==> src/rtl/subpel_sad_ctrl_if.sv <==
// Handshake, window and result signals between the SAD sequencer and its neighbours.
// The master side drives the block data. The slave side is the sequencer.
interface subpel_sad_ctrl_if #(
   parameter int unsigned ACC_W = 14
);
   logic              start;
   logic              in_valid;
   logic              in_ready;
   logic [63:0]       ref_pix;
   logic [47:0]       org_pix;
   logic [63:0]       win_upper;
   logic [63:0]       win_middle;
   logic [63:0]       win_lower;
   logic [47:0]       win_org;
   logic [1199:0]     diff_bus;
   logic              busy;
   logic              done;
   logic [4:0]        best_idx;
   logic [ACC_W-1:0]  best_sad;

   modport master (
      output start, in_valid, ref_pix, org_pix, diff_bus,
      input  in_ready, win_upper, win_middle, win_lower, win_org,
      input  busy, done, best_idx, best_sad
   );

   modport slave (
      input  start, in_valid, ref_pix, org_pix, diff_bus,
      output in_ready, win_upper, win_middle, win_lower, win_org,
      output busy, done, best_idx, best_sad
   );
endinterface

==> src/rtl/subpel_sad_ctrl.sv <==
// Fractional-pel SAD sequencer: it slides a 3-row reference window, accumulates 25 SADs
// and picks the best position. The integer position (k = 12) wins ties.
module subpel_sad_ctrl #(
   parameter int unsigned PIX_W = 8,
   parameter int unsigned ACC_W = 14
) (
   input logic             clk,
   input logic             rst,
   subpel_sad_ctrl_if.slave bus
);
   localparam int unsigned NumPos = 25;
   localparam int unsigned SlotW  = 6 * PIX_W;

   typedef enum logic [2:0] {StIdle, StLoad, StDrain, StSearch, StDone} state_e;

   state_e            state_q, state_d;
   logic [2:0]        beat_q;
   logic [4:0]        scan_q;
   logic              win_ok_q;
   logic [63:0]       win_upper_q, win_middle_q, win_lower_q;
   logic [47:0]       win_org_q;
   logic [ACC_W-1:0]  acc_q [NumPos];
   logic [ACC_W-1:0]  row_sum [NumPos];
   logic [ACC_W-1:0]  best_sad_q, cur_sad, next_sad;
   logic [4:0]        best_idx_q, cur_idx, next_idx;
   logic              beat_acc;

   assign beat_acc = (state_q == StLoad) && bus.in_valid;

   always_comb begin
      state_d = state_q;
      case (state_q)
         StIdle:   if (bus.start) state_d = StLoad;
         StLoad:   if (beat_acc && beat_q == 3'd7) state_d = StDrain;
         StDrain:  state_d = StSearch;
         StSearch: if (scan_q == 5'd24) state_d = StDone;
         StDone:   state_d = StIdle;
         default:  state_d = StIdle;
      endcase
   end

   always_comb begin
      for (int k = 0; k < NumPos; k++) begin
         row_sum[k] = '0;
         for (int i = 0; i < 6; i++) begin
            row_sum[k] = row_sum[k] + ACC_W'(bus.diff_bus[SlotW*k + PIX_W*i +: PIX_W]);
         end
      end
   end

   // The first scan step compares against acc[12] directly, which seeds the integer position.
   always_comb begin
      cur_sad  = (scan_q == 5'd0) ? acc_q[12] : best_sad_q;
      cur_idx  = (scan_q == 5'd0) ? 5'd12 : best_idx_q;
      next_sad = cur_sad;
      next_idx = cur_idx;
      if (scan_q != 5'd12 && acc_q[scan_q] < cur_sad) begin
         next_sad = acc_q[scan_q];
         next_idx = scan_q;
      end
   end

   always_ff @(posedge clk or posedge rst) begin
      if (rst) begin
         state_q      <= StIdle;
         beat_q       <= '0;
         scan_q       <= '0;
         win_ok_q     <= 1'b0;
         win_upper_q  <= '0;
         win_middle_q <= '0;
         win_lower_q  <= '0;
         win_org_q    <= '0;
         best_sad_q   <= '0;
         best_idx_q   <= '0;
         for (int k = 0; k < NumPos; k++) acc_q[k] <= '0;
      end else begin
         state_q  <= state_d;
         win_ok_q <= beat_acc && (beat_q >= 3'd2);
         if (state_q == StIdle && bus.start) begin
            beat_q <= '0;
            for (int k = 0; k < NumPos; k++) acc_q[k] <= '0;
         end else if (win_ok_q) begin
            for (int k = 0; k < NumPos; k++) acc_q[k] <= acc_q[k] + row_sum[k];
         end
         if (beat_acc) begin
            win_upper_q  <= win_middle_q;
            win_middle_q <= win_lower_q;
            win_lower_q  <= bus.ref_pix;
            win_org_q    <= bus.org_pix;
            beat_q       <= beat_q + 3'd1;
         end
         if (state_q == StDrain) begin
            scan_q <= '0;
         end else if (state_q == StSearch) begin
            scan_q     <= scan_q + 5'd1;
            best_sad_q <= next_sad;
            best_idx_q <= next_idx;
         end
      end
   end

   assign bus.in_ready   = (state_q == StLoad);
   assign bus.busy       = (state_q != StIdle);
   assign bus.done       = (state_q == StDone);
   assign bus.win_upper  = win_upper_q;
   assign bus.win_middle = win_middle_q;
   assign bus.win_lower  = win_lower_q;
   assign bus.win_org    = win_org_q;
   assign bus.best_idx   = best_idx_q;
   assign bus.best_sad   = best_sad_q;
endmodule

==> src/flat_wrapper.sv <==
// flat-port wrapper written by rule: the top's interface ports become plain ports
module subpel_sad_ctrl_flat 
#(
   parameter int unsigned PIX_W = 8,
   parameter int unsigned ACC_W = 14
)
  (clk, rst, bus_start, bus_in_valid, bus_ref_pix, bus_org_pix, bus_diff_bus, bus_in_ready, bus_win_upper, bus_win_middle, bus_win_lower, bus_win_org, bus_busy, bus_done, bus_best_idx, bus_best_sad);
  subpel_sad_ctrl_if #(.ACC_W(ACC_W)) bus_i ();
  input logic clk;
  input logic rst;
  input wire logic [$bits(bus_i.start)-1:0] bus_start;
  input wire logic [$bits(bus_i.in_valid)-1:0] bus_in_valid;
  input wire logic [$bits(bus_i.ref_pix)-1:0] bus_ref_pix;
  input wire logic [$bits(bus_i.org_pix)-1:0] bus_org_pix;
  input wire logic [$bits(bus_i.diff_bus)-1:0] bus_diff_bus;
  output wire logic [$bits(bus_i.in_ready)-1:0] bus_in_ready;
  output wire logic [$bits(bus_i.win_upper)-1:0] bus_win_upper;
  output wire logic [$bits(bus_i.win_middle)-1:0] bus_win_middle;
  output wire logic [$bits(bus_i.win_lower)-1:0] bus_win_lower;
  output wire logic [$bits(bus_i.win_org)-1:0] bus_win_org;
  output wire logic [$bits(bus_i.busy)-1:0] bus_busy;
  output wire logic [$bits(bus_i.done)-1:0] bus_done;
  output wire logic [$bits(bus_i.best_idx)-1:0] bus_best_idx;
  output wire logic [$bits(bus_i.best_sad)-1:0] bus_best_sad;
  assign bus_i.start = bus_start;
  assign bus_i.in_valid = bus_in_valid;
  assign bus_i.ref_pix = bus_ref_pix;
  assign bus_i.org_pix = bus_org_pix;
  assign bus_i.diff_bus = bus_diff_bus;
  assign bus_in_ready = bus_i.in_ready;
  assign bus_win_upper = bus_i.win_upper;
  assign bus_win_middle = bus_i.win_middle;
  assign bus_win_lower = bus_i.win_lower;
  assign bus_win_org = bus_i.win_org;
  assign bus_busy = bus_i.busy;
  assign bus_done = bus_i.done;
  assign bus_best_idx = bus_i.best_idx;
  assign bus_best_sad = bus_i.best_sad;
  subpel_sad_ctrl #(.PIX_W(PIX_W), .ACC_W(ACC_W)) u_core (.clk(clk), .rst(rst), .bus(bus_i));
endmodule
==> config.mk <==
export PLATFORM = ihp-sg13g2
export DESIGN_NAME = subpel_sad_ctrl_flat
export DESIGN_NICKNAME = d
export VERILOG_FILES = /design/src/rtl/subpel_sad_ctrl_if.sv /design/src/rtl/subpel_sad_ctrl.sv /design/src/flat_wrapper.sv
export SDC_FILE = /design/constraint.sdc
export NUM_CORES = 2
export LEC_CHECK = 0
export BUFFER_PORTS_ARGS = -buffer_cell sg13g2_buf_2
export CORE_ASPECT_RATIO = 2
export CORE_UTILIZATION = 51
export CTS_CLUSTER_SIZE = 4
export DETAILED_ROUTE_END_ITERATION = 12
export GPL_TIMING_DRIVEN = 1
export PLACE_DENSITY = 0.73
export SYNTH_ARGS = -nofsm -noshare
export SYNTH_HDL_FRONTEND = slang
export SYNTH_SLANG_ARGS = --single-unit
export TNS_END_PERCENT = 5
==> constraint.sdc <==
create_clock -name clk -period 14.4 [get_ports clk]
set_clock_uncertainty 0.1 [all_clocks]
set_input_delay 2.88 -clock clk [delete_from_list [all_inputs] [get_ports clk]]
set_output_delay 2.88 -clock clk [all_outputs]
set_load 0.01 [all_outputs]
Word level (Yosys, flattened, before mapping)
Cells that the tools add are included.
Widths: inputs -> output; s select.
- register bits after elaboration: 621
- input bits: 1316
- output and inout port bits: 262
- $add $sub $neg: 152
- order comparisons: 3
- equal/unequal tests: 10
- multiplexer cells: 17
- bitwise operators: 2
- reduce and logical (&&, ||, !) cells: 15
- operator list (cell ; count):
    $add 14x8->14 ; 100
    $mux 350 ; 2
    $add 14x14->14 ; 25
    $add 8x8->9 ; 25
    $bmux 14 s5 ; 1
    $mux 14 ; 4
    $mux 5 ; 4
    $mux 3 ; 5
    $lt 14x14->1 ; 1
    $pmux 3 s4 ; 1
    $reduce_bool 2->1 ; 4
    $eq 3x2->1 const B ; 2
    $eq 3x3->1 const B ; 2
    $ge 6x6->1 const B ; 1
    $not 5->6 ; 1
    $reduce_and 3->1 ; 2
    $add 5x1->5 const B ; 1
    $eq 5x5->1 const B ; 1
    $logic_and 1x1->1 ; 5
    $logic_not 5->1 ; 1
    $ne 5x4->1 const B ; 1
    $ne 2x1->1 const B ; 2
    $add 3x1->3 const B ; 1
    $eq 3x1->1 const B ; 1
    other kinds (6) ; 6

Logic depth before layout (Yosys ltp)
- word-level depth: 8
- gate-level depth with buffers: 27
- depth with buffers taken out: 17

Least setup slack after synthesis
No wires, ideal clock.
- kind: in2reg
- from: input port bus_diff_bus[729]
- to: register u_core.acc_q[139] (netlist name)
- setup time: 122 ps
- arrival time: 5704 ps
- slack: 8474 ps
- stages: 27
- buffers on the path: 10
- cell sequence: a22oi_1 -> buf_8 -> or3_2 -> buf_8 -> a21o_1 -> buf_1 -> and3_1 -> buf_1 -> o21ai_1 -> buf_8 -> mux2_1 -> or2_2 -> or3_2 -> buf_8 -> nand3_1 -> buf_4 -> a21oi_2 -> or4_1 -> buf_8 -> o21ai_1 -> nor2_2 -> buf_8 -> nand4_1 -> nand4_1 -> buf_4 -> a21oi_2 -> mux2_1
- cells in the longest elaborated chain, start to end: 8
- RTL lines (item ; RTL line ; source):
    from (decl) ; flat_wrapper.sv:15 ; input wire logic [$bits(bus_i.diff_bus)-1:0] bus_diff_bus;
    $add 8x8->9 ; subpel_sad_ctrl.sv:46 ; row_sum[k] = row_sum[k] + ACC_W'(bus.diff_bus[SlotW*k + PIX_W*i +: PIX_W]);
    $add 14x8->14 (4 in a row) ; subpel_sad_ctrl.sv:46 ;
    $add 14x14->14 ; subpel_sad_ctrl.sv:83 ; for (int k = 0; k < NumPos; k++) acc_q[k] <= acc_q[k] + row_sum[k];
    $mux 350 ; subpel_sad_ctrl.sv:82 ; end else if (win_ok_q) begin
    $mux 350 ; subpel_sad_ctrl.sv:79 ; if (state_q == StIdle && bus.start) begin
    to (decl) ; subpel_sad_ctrl.sv:22 ; logic [ACC_W-1:0] acc_q [NumPos];
Every way passes these cells. The select of a mux whose other input is x is not followed.
A chain may end at the register's enable or synchronous reset.

Worst setup path after layout
- from: input port bus_diff_bus[392]
- to: register u_core.acc_q[236] (netlist name)
The elaborated chain is that of the path after synthesis.

==> impl_metrics.csv <==
group,metric,value,unit
synth,synthesis.area,184000,sq um
sta,layout_setup_ws,8060,ps
global_route,grt_start_max_net_pins,9,
routing,post_drt_wl_per_cell,32.6,um
sta,final_hold_fails,0,
finish,final_cell_count_no_fill,15329,
power,leakage,11600,nW
placed_design,port-buffer-count,1577,
synth,library_cells_used_by_synthesis,45,
sta,final_setup_violations,0,
worst_hold_path,min_path_type,"reg -> reg",
cts,cts_buffer_depth,4,
worst_hold_path,destination_of_the_worst_hold_path,"u_core.bus.best_idx[1]",
finish,drive_above_1_share,12.6,%
cts,cts_htree_levels,5,
critical_path,slowest_stage,"sg13g2_nor4_2",
cts,clk_latency,380,ps
power,p_per_area,97.2,nW/um^2
routing,drc,0,
synth,ys_warn_count,1,
worst_hold_path,min_path_cells,2,
cts,cts_hold_repair.buffers,0,
sta,grt_setup_unrepaired,"no",
sta,fanout_violations,1,
status,violations,"max-fanout violations",
sta,worst_pin_slew,831,ps
die,fp.dieH,883,um
synth,synthFlopType,"sg13g2_dfrbpq_1",
synth,postSynthCellCount,15554,
routing,wirelength,500000,um
die,start_util,51.1,%
critical_path,crit_chain,"buf_2 -> a21o_1 -> a221oi_1 -> o21ai_1 -> and3_1 -> o21ai_1 -> a221oi_1 -> or4_1 -> nand4_1 -> xor2_1 -> o21ai_1 -> and4_1 -> a21oi_1 -> nor4_2 -> a21oi_1 -> or4_1 -> a21o_1 -> a21oi_1",
placed_design,detailed_place_hpwl,427000,um
finish,fin_nets,16632,
synth,synth-seq-area-share,16.6,%
die,n_tap_cell,0,
sta,maxClockFrequency,158,MHz
critical_path,crit_arrival,6480,ps
placed_design,pre_cts_ws,7680,ps
global_route,initial_antenna_violation_count,46,
power,totalPowerFinal,18.5,mW
synth,synth_top_cell_area_share,16.6,%
sta,report.final.slew_viol_count,0,
routing,ant_nets,0,
sta,holdWs,201,ps
sta,timing.setup.tns,0,ps
worst_hold_path,min_from,"u_core.bus.best_idx[1]",
die,width_of_the_die,459,um
cts,cts_resized,0,
critical_path,critical_path.max_fanout,8,
synth,yosys.area.top_type,"sg13g2_dfrbpq_1",
routing,detail_route.first_pass.iterations,5,
sta,worst_slew_margin_rel,66.9,%
critical_path,reg2reg_setup_slack,9670,ps
status,outcome,"finished with violations",
critical_path,timing.critical_path.to_type,"flop",
sta,final_period_minus_worst_setup_slack,6340,ps
die,die_area,406000,sq um
synth,syn-num-nets,16870,
critical_path,cp.required,14540,ps
routing,drt_first_iter_violations,8960,
cts,tritoncts,"built",
finish,area.growth.synth_to_final,3.55,%
sta,period_share,44.0,%
placed_design,dpl.cell_count,15117,
power,max-vdd-ir-drop,6.74,mV
global_route,grt_overflow,0,
synth,synth.area.top_cells,"sg13g2_dfrbpq_1, sg13g2_xnor2_1, sg13g2_buf_1",
die,placeableCoreArea,359000,sq um
critical_path,timing.critical_path.from_type,"input port",
critical_path,cell_family_contributing_the_most_delay_on_the_critical_path,"simple AND/OR/NAND/NOR gates",
routing,viasPerCell,6.78,
die,floorplan.io_pins,1578,
cts,cts_post_setup_buffers_inserted,0,
critical_path,worstSetupPathType,"in -> reg",
global_route,via_count_of_the_first_global_routing_pass,92231,
critical_path,rr_endpoint,"u_core.bus.best_sad[9]",
synth,flip_flop_and_latch_count_after_synthesis,621,
global_route,grt.total_usage,15.0,%
die,row_count,224,
placed_design,finalWeightedCongestion,0.633,
critical_path,critPathMaxStageDelay,490,ps
cts,clk_pin_slew,20,ps
critical_path,worst_r2r_startpoint,"u_core.scan_q[1]",
cts,clock-sinks,621,
critical_path,ff2ff_path_depth,24,
routing,routed-via-count,104000,
cts,clk_root_buffer_cell,"sg13g2_buf_16",
cts,number_of_cts_inserted_buffers,197,
global_route,grt_pass1_wl,712000,um
job,max_cap_viol_count,0,
synth,post_synth.cell_area_avg,11.8,sq um
critical_path,timing.critical_path.buf_inv,1,
[routing by layer]
layer / vias to the layer above / track usage (%) / wire (um)
Metal5: - / 0.0134 / 711
Metal4: 73 / 1.85 / 45900
Metal3: 4712 / 20.2 / 191000
Metal2: 47303 / 39.9 / 262000
Metal1: 51912 / - / -
[where the power goes]
| part | internal, mW | total [mW] | switching (mW) |
|---|---|---|---|
| clock | 2.02 | 2.85 | 0.813 |
| combinational | 4.85 | 11.2 | 6.37 |
| sequential | 3.56 | 4.40 | 0.833 |
[area by class of cell]
cell class / instances / area (sq um)
inverter: 551 / 3010
antenna: 9 / 49.0
multi-input combinational: 11835 / 129000
clock inverter: 2 / 12.7
clock buffer: 201 / 9120
fill: 21184 / 169000
sequential: 621 / 30400
timing repair buffer: 2110 / 18200
[placed cells by master, fill, tap and decap left out, types with 93 or more instances in the layout]
cell type,Yosys,layout
sg13g2_buf_1,1963,532
sg13g2_nor3_1,359,359
sg13g2_inv_1,547,548
sg13g2_mux2_1,460,460
sg13g2_xnor2_1,1615,1615
sg13g2_nor2b_1,170,170
sg13g2_buf_2,422,1578
sg13g2_a221oi_1,445,445
sg13g2_and2_1,489,489
sg13g2_nand2_1,1182,1182
sg13g2_nand3b_1,113,113
sg13g2_buf_16,4,201
sg13g2_o21ai_1,1069,1069
sg13g2_and3_1,179,179
sg13g2_or3_1,206,206
sg13g2_a21o_1,423,423
sg13g2_nand2b_1,218,218
sg13g2_dfrbpq_1,621,621
sg13g2_xor2_1,428,428
sg13g2_a22oi_1,286,286
sg13g2_mux4_1,93,93
sg13g2_a21oi_1,998,998
sg13g2_nand3_1,544,544
sg13g2_or2_1,439,439
sg13g2_nor4_1,152,152
sg13g2_nor2_1,1464,1464
sg13g2_nand4_1,230,230
[through the flow]
stage	cell area (sq um)	utilization, %
4_1_cts	190000	52.9
3_3_place_gp	181000	50.4
5_1_grt	190000	52.9
2_1_floorplan	184000	-
3_5_place_dp	181000	50.4
6_report	190000	52.9
[how the worst max path moves through the flow]
stage	from	endpoint	slack, ps	cells after the start
floorplan	rst	u_core.acc_q[0]	800	1
global placement	bus_diff_bus[392]	u_core.acc_q[236]	7780	18
detailed placement	bus_diff_bus[392]	u_core.acc_q[236]	7680	18
CTS	bus_diff_bus[392]	u_core.acc_q[236]	8160	18
global route	bus_diff_bus[392]	u_core.acc_q[236]	7710	18
finish	bus_diff_bus[392]	u_core.acc_q[236]	8060	18
[cell usage after synthesis, types with 40 or more instances]
library cell / instances
sg13g2_buf_1: 1963
sg13g2_xnor2_1: 1615
sg13g2_nor2_1: 1464
sg13g2_nand2_1: 1182
sg13g2_o21ai_1: 1069
sg13g2_a21oi_1: 998
sg13g2_dfrbpq_1: 621
sg13g2_inv_1: 547
sg13g2_nand3_1: 544
sg13g2_and2_1: 489
sg13g2_mux2_1: 460
sg13g2_a221oi_1: 445
sg13g2_or2_1: 439
sg13g2_xor2_1: 428
sg13g2_a21o_1: 423
sg13g2_buf_2: 422
sg13g2_nor3_1: 359
sg13g2_a22oi_1: 286
sg13g2_nand4_1: 230
sg13g2_nand2b_1: 218
sg13g2_or3_1: 206
sg13g2_and3_1: 179
sg13g2_nor2b_1: 170
sg13g2_nor4_1: 152
sg13g2_buf_4: 123
sg13g2_nand3b_1: 113
sg13g2_mux4_1: 93
sg13g2_and4_1: 70
sg13g2_or4_1: 55
sg13g2_nor3_2: 40
[logic make-up (layout without fill, tap and decap cells)]
logic type / after synthesis / in the layout / share of synthesized area, %
buffers and inverters: 3098 / 2864 / 13.0
DFF: 621 / 621 / 16.6
and+or+nand+nor: 5987 / 5987 / 29.2
other: 0 / 9 / 0
AOI/OAI and AO/OA: 3251 / 3251 / 18.6
muxes: 554 / 554 / 6.49
xor gates and xnor gates: 2043 / 2043 / 16.2
[worst min-delay path, cell delays in order, from the launching register on]
cell	delay [ps]
sg13g2_dfrbpq_1	180
sg13g2_inv_1	40
sg13g2_o21ai_1	50
[sequential cells by signal, indices dropped and copies added, names as in the netlist]
signal,flops
u_core.bus.best_sad,14
u_core.bus.win_middle,64
u_core.bus.win_org,48
u_core.bus.win_upper,64
u_core.bus.win_lower,64
u_core.scan_q,5
u_core.state_q,3
u_core.acc_q,350
u_core.bus.best_idx,5
u_core.win_ok_q,1
u_core.beat_q,3
(Power assumes the default switching activity.)
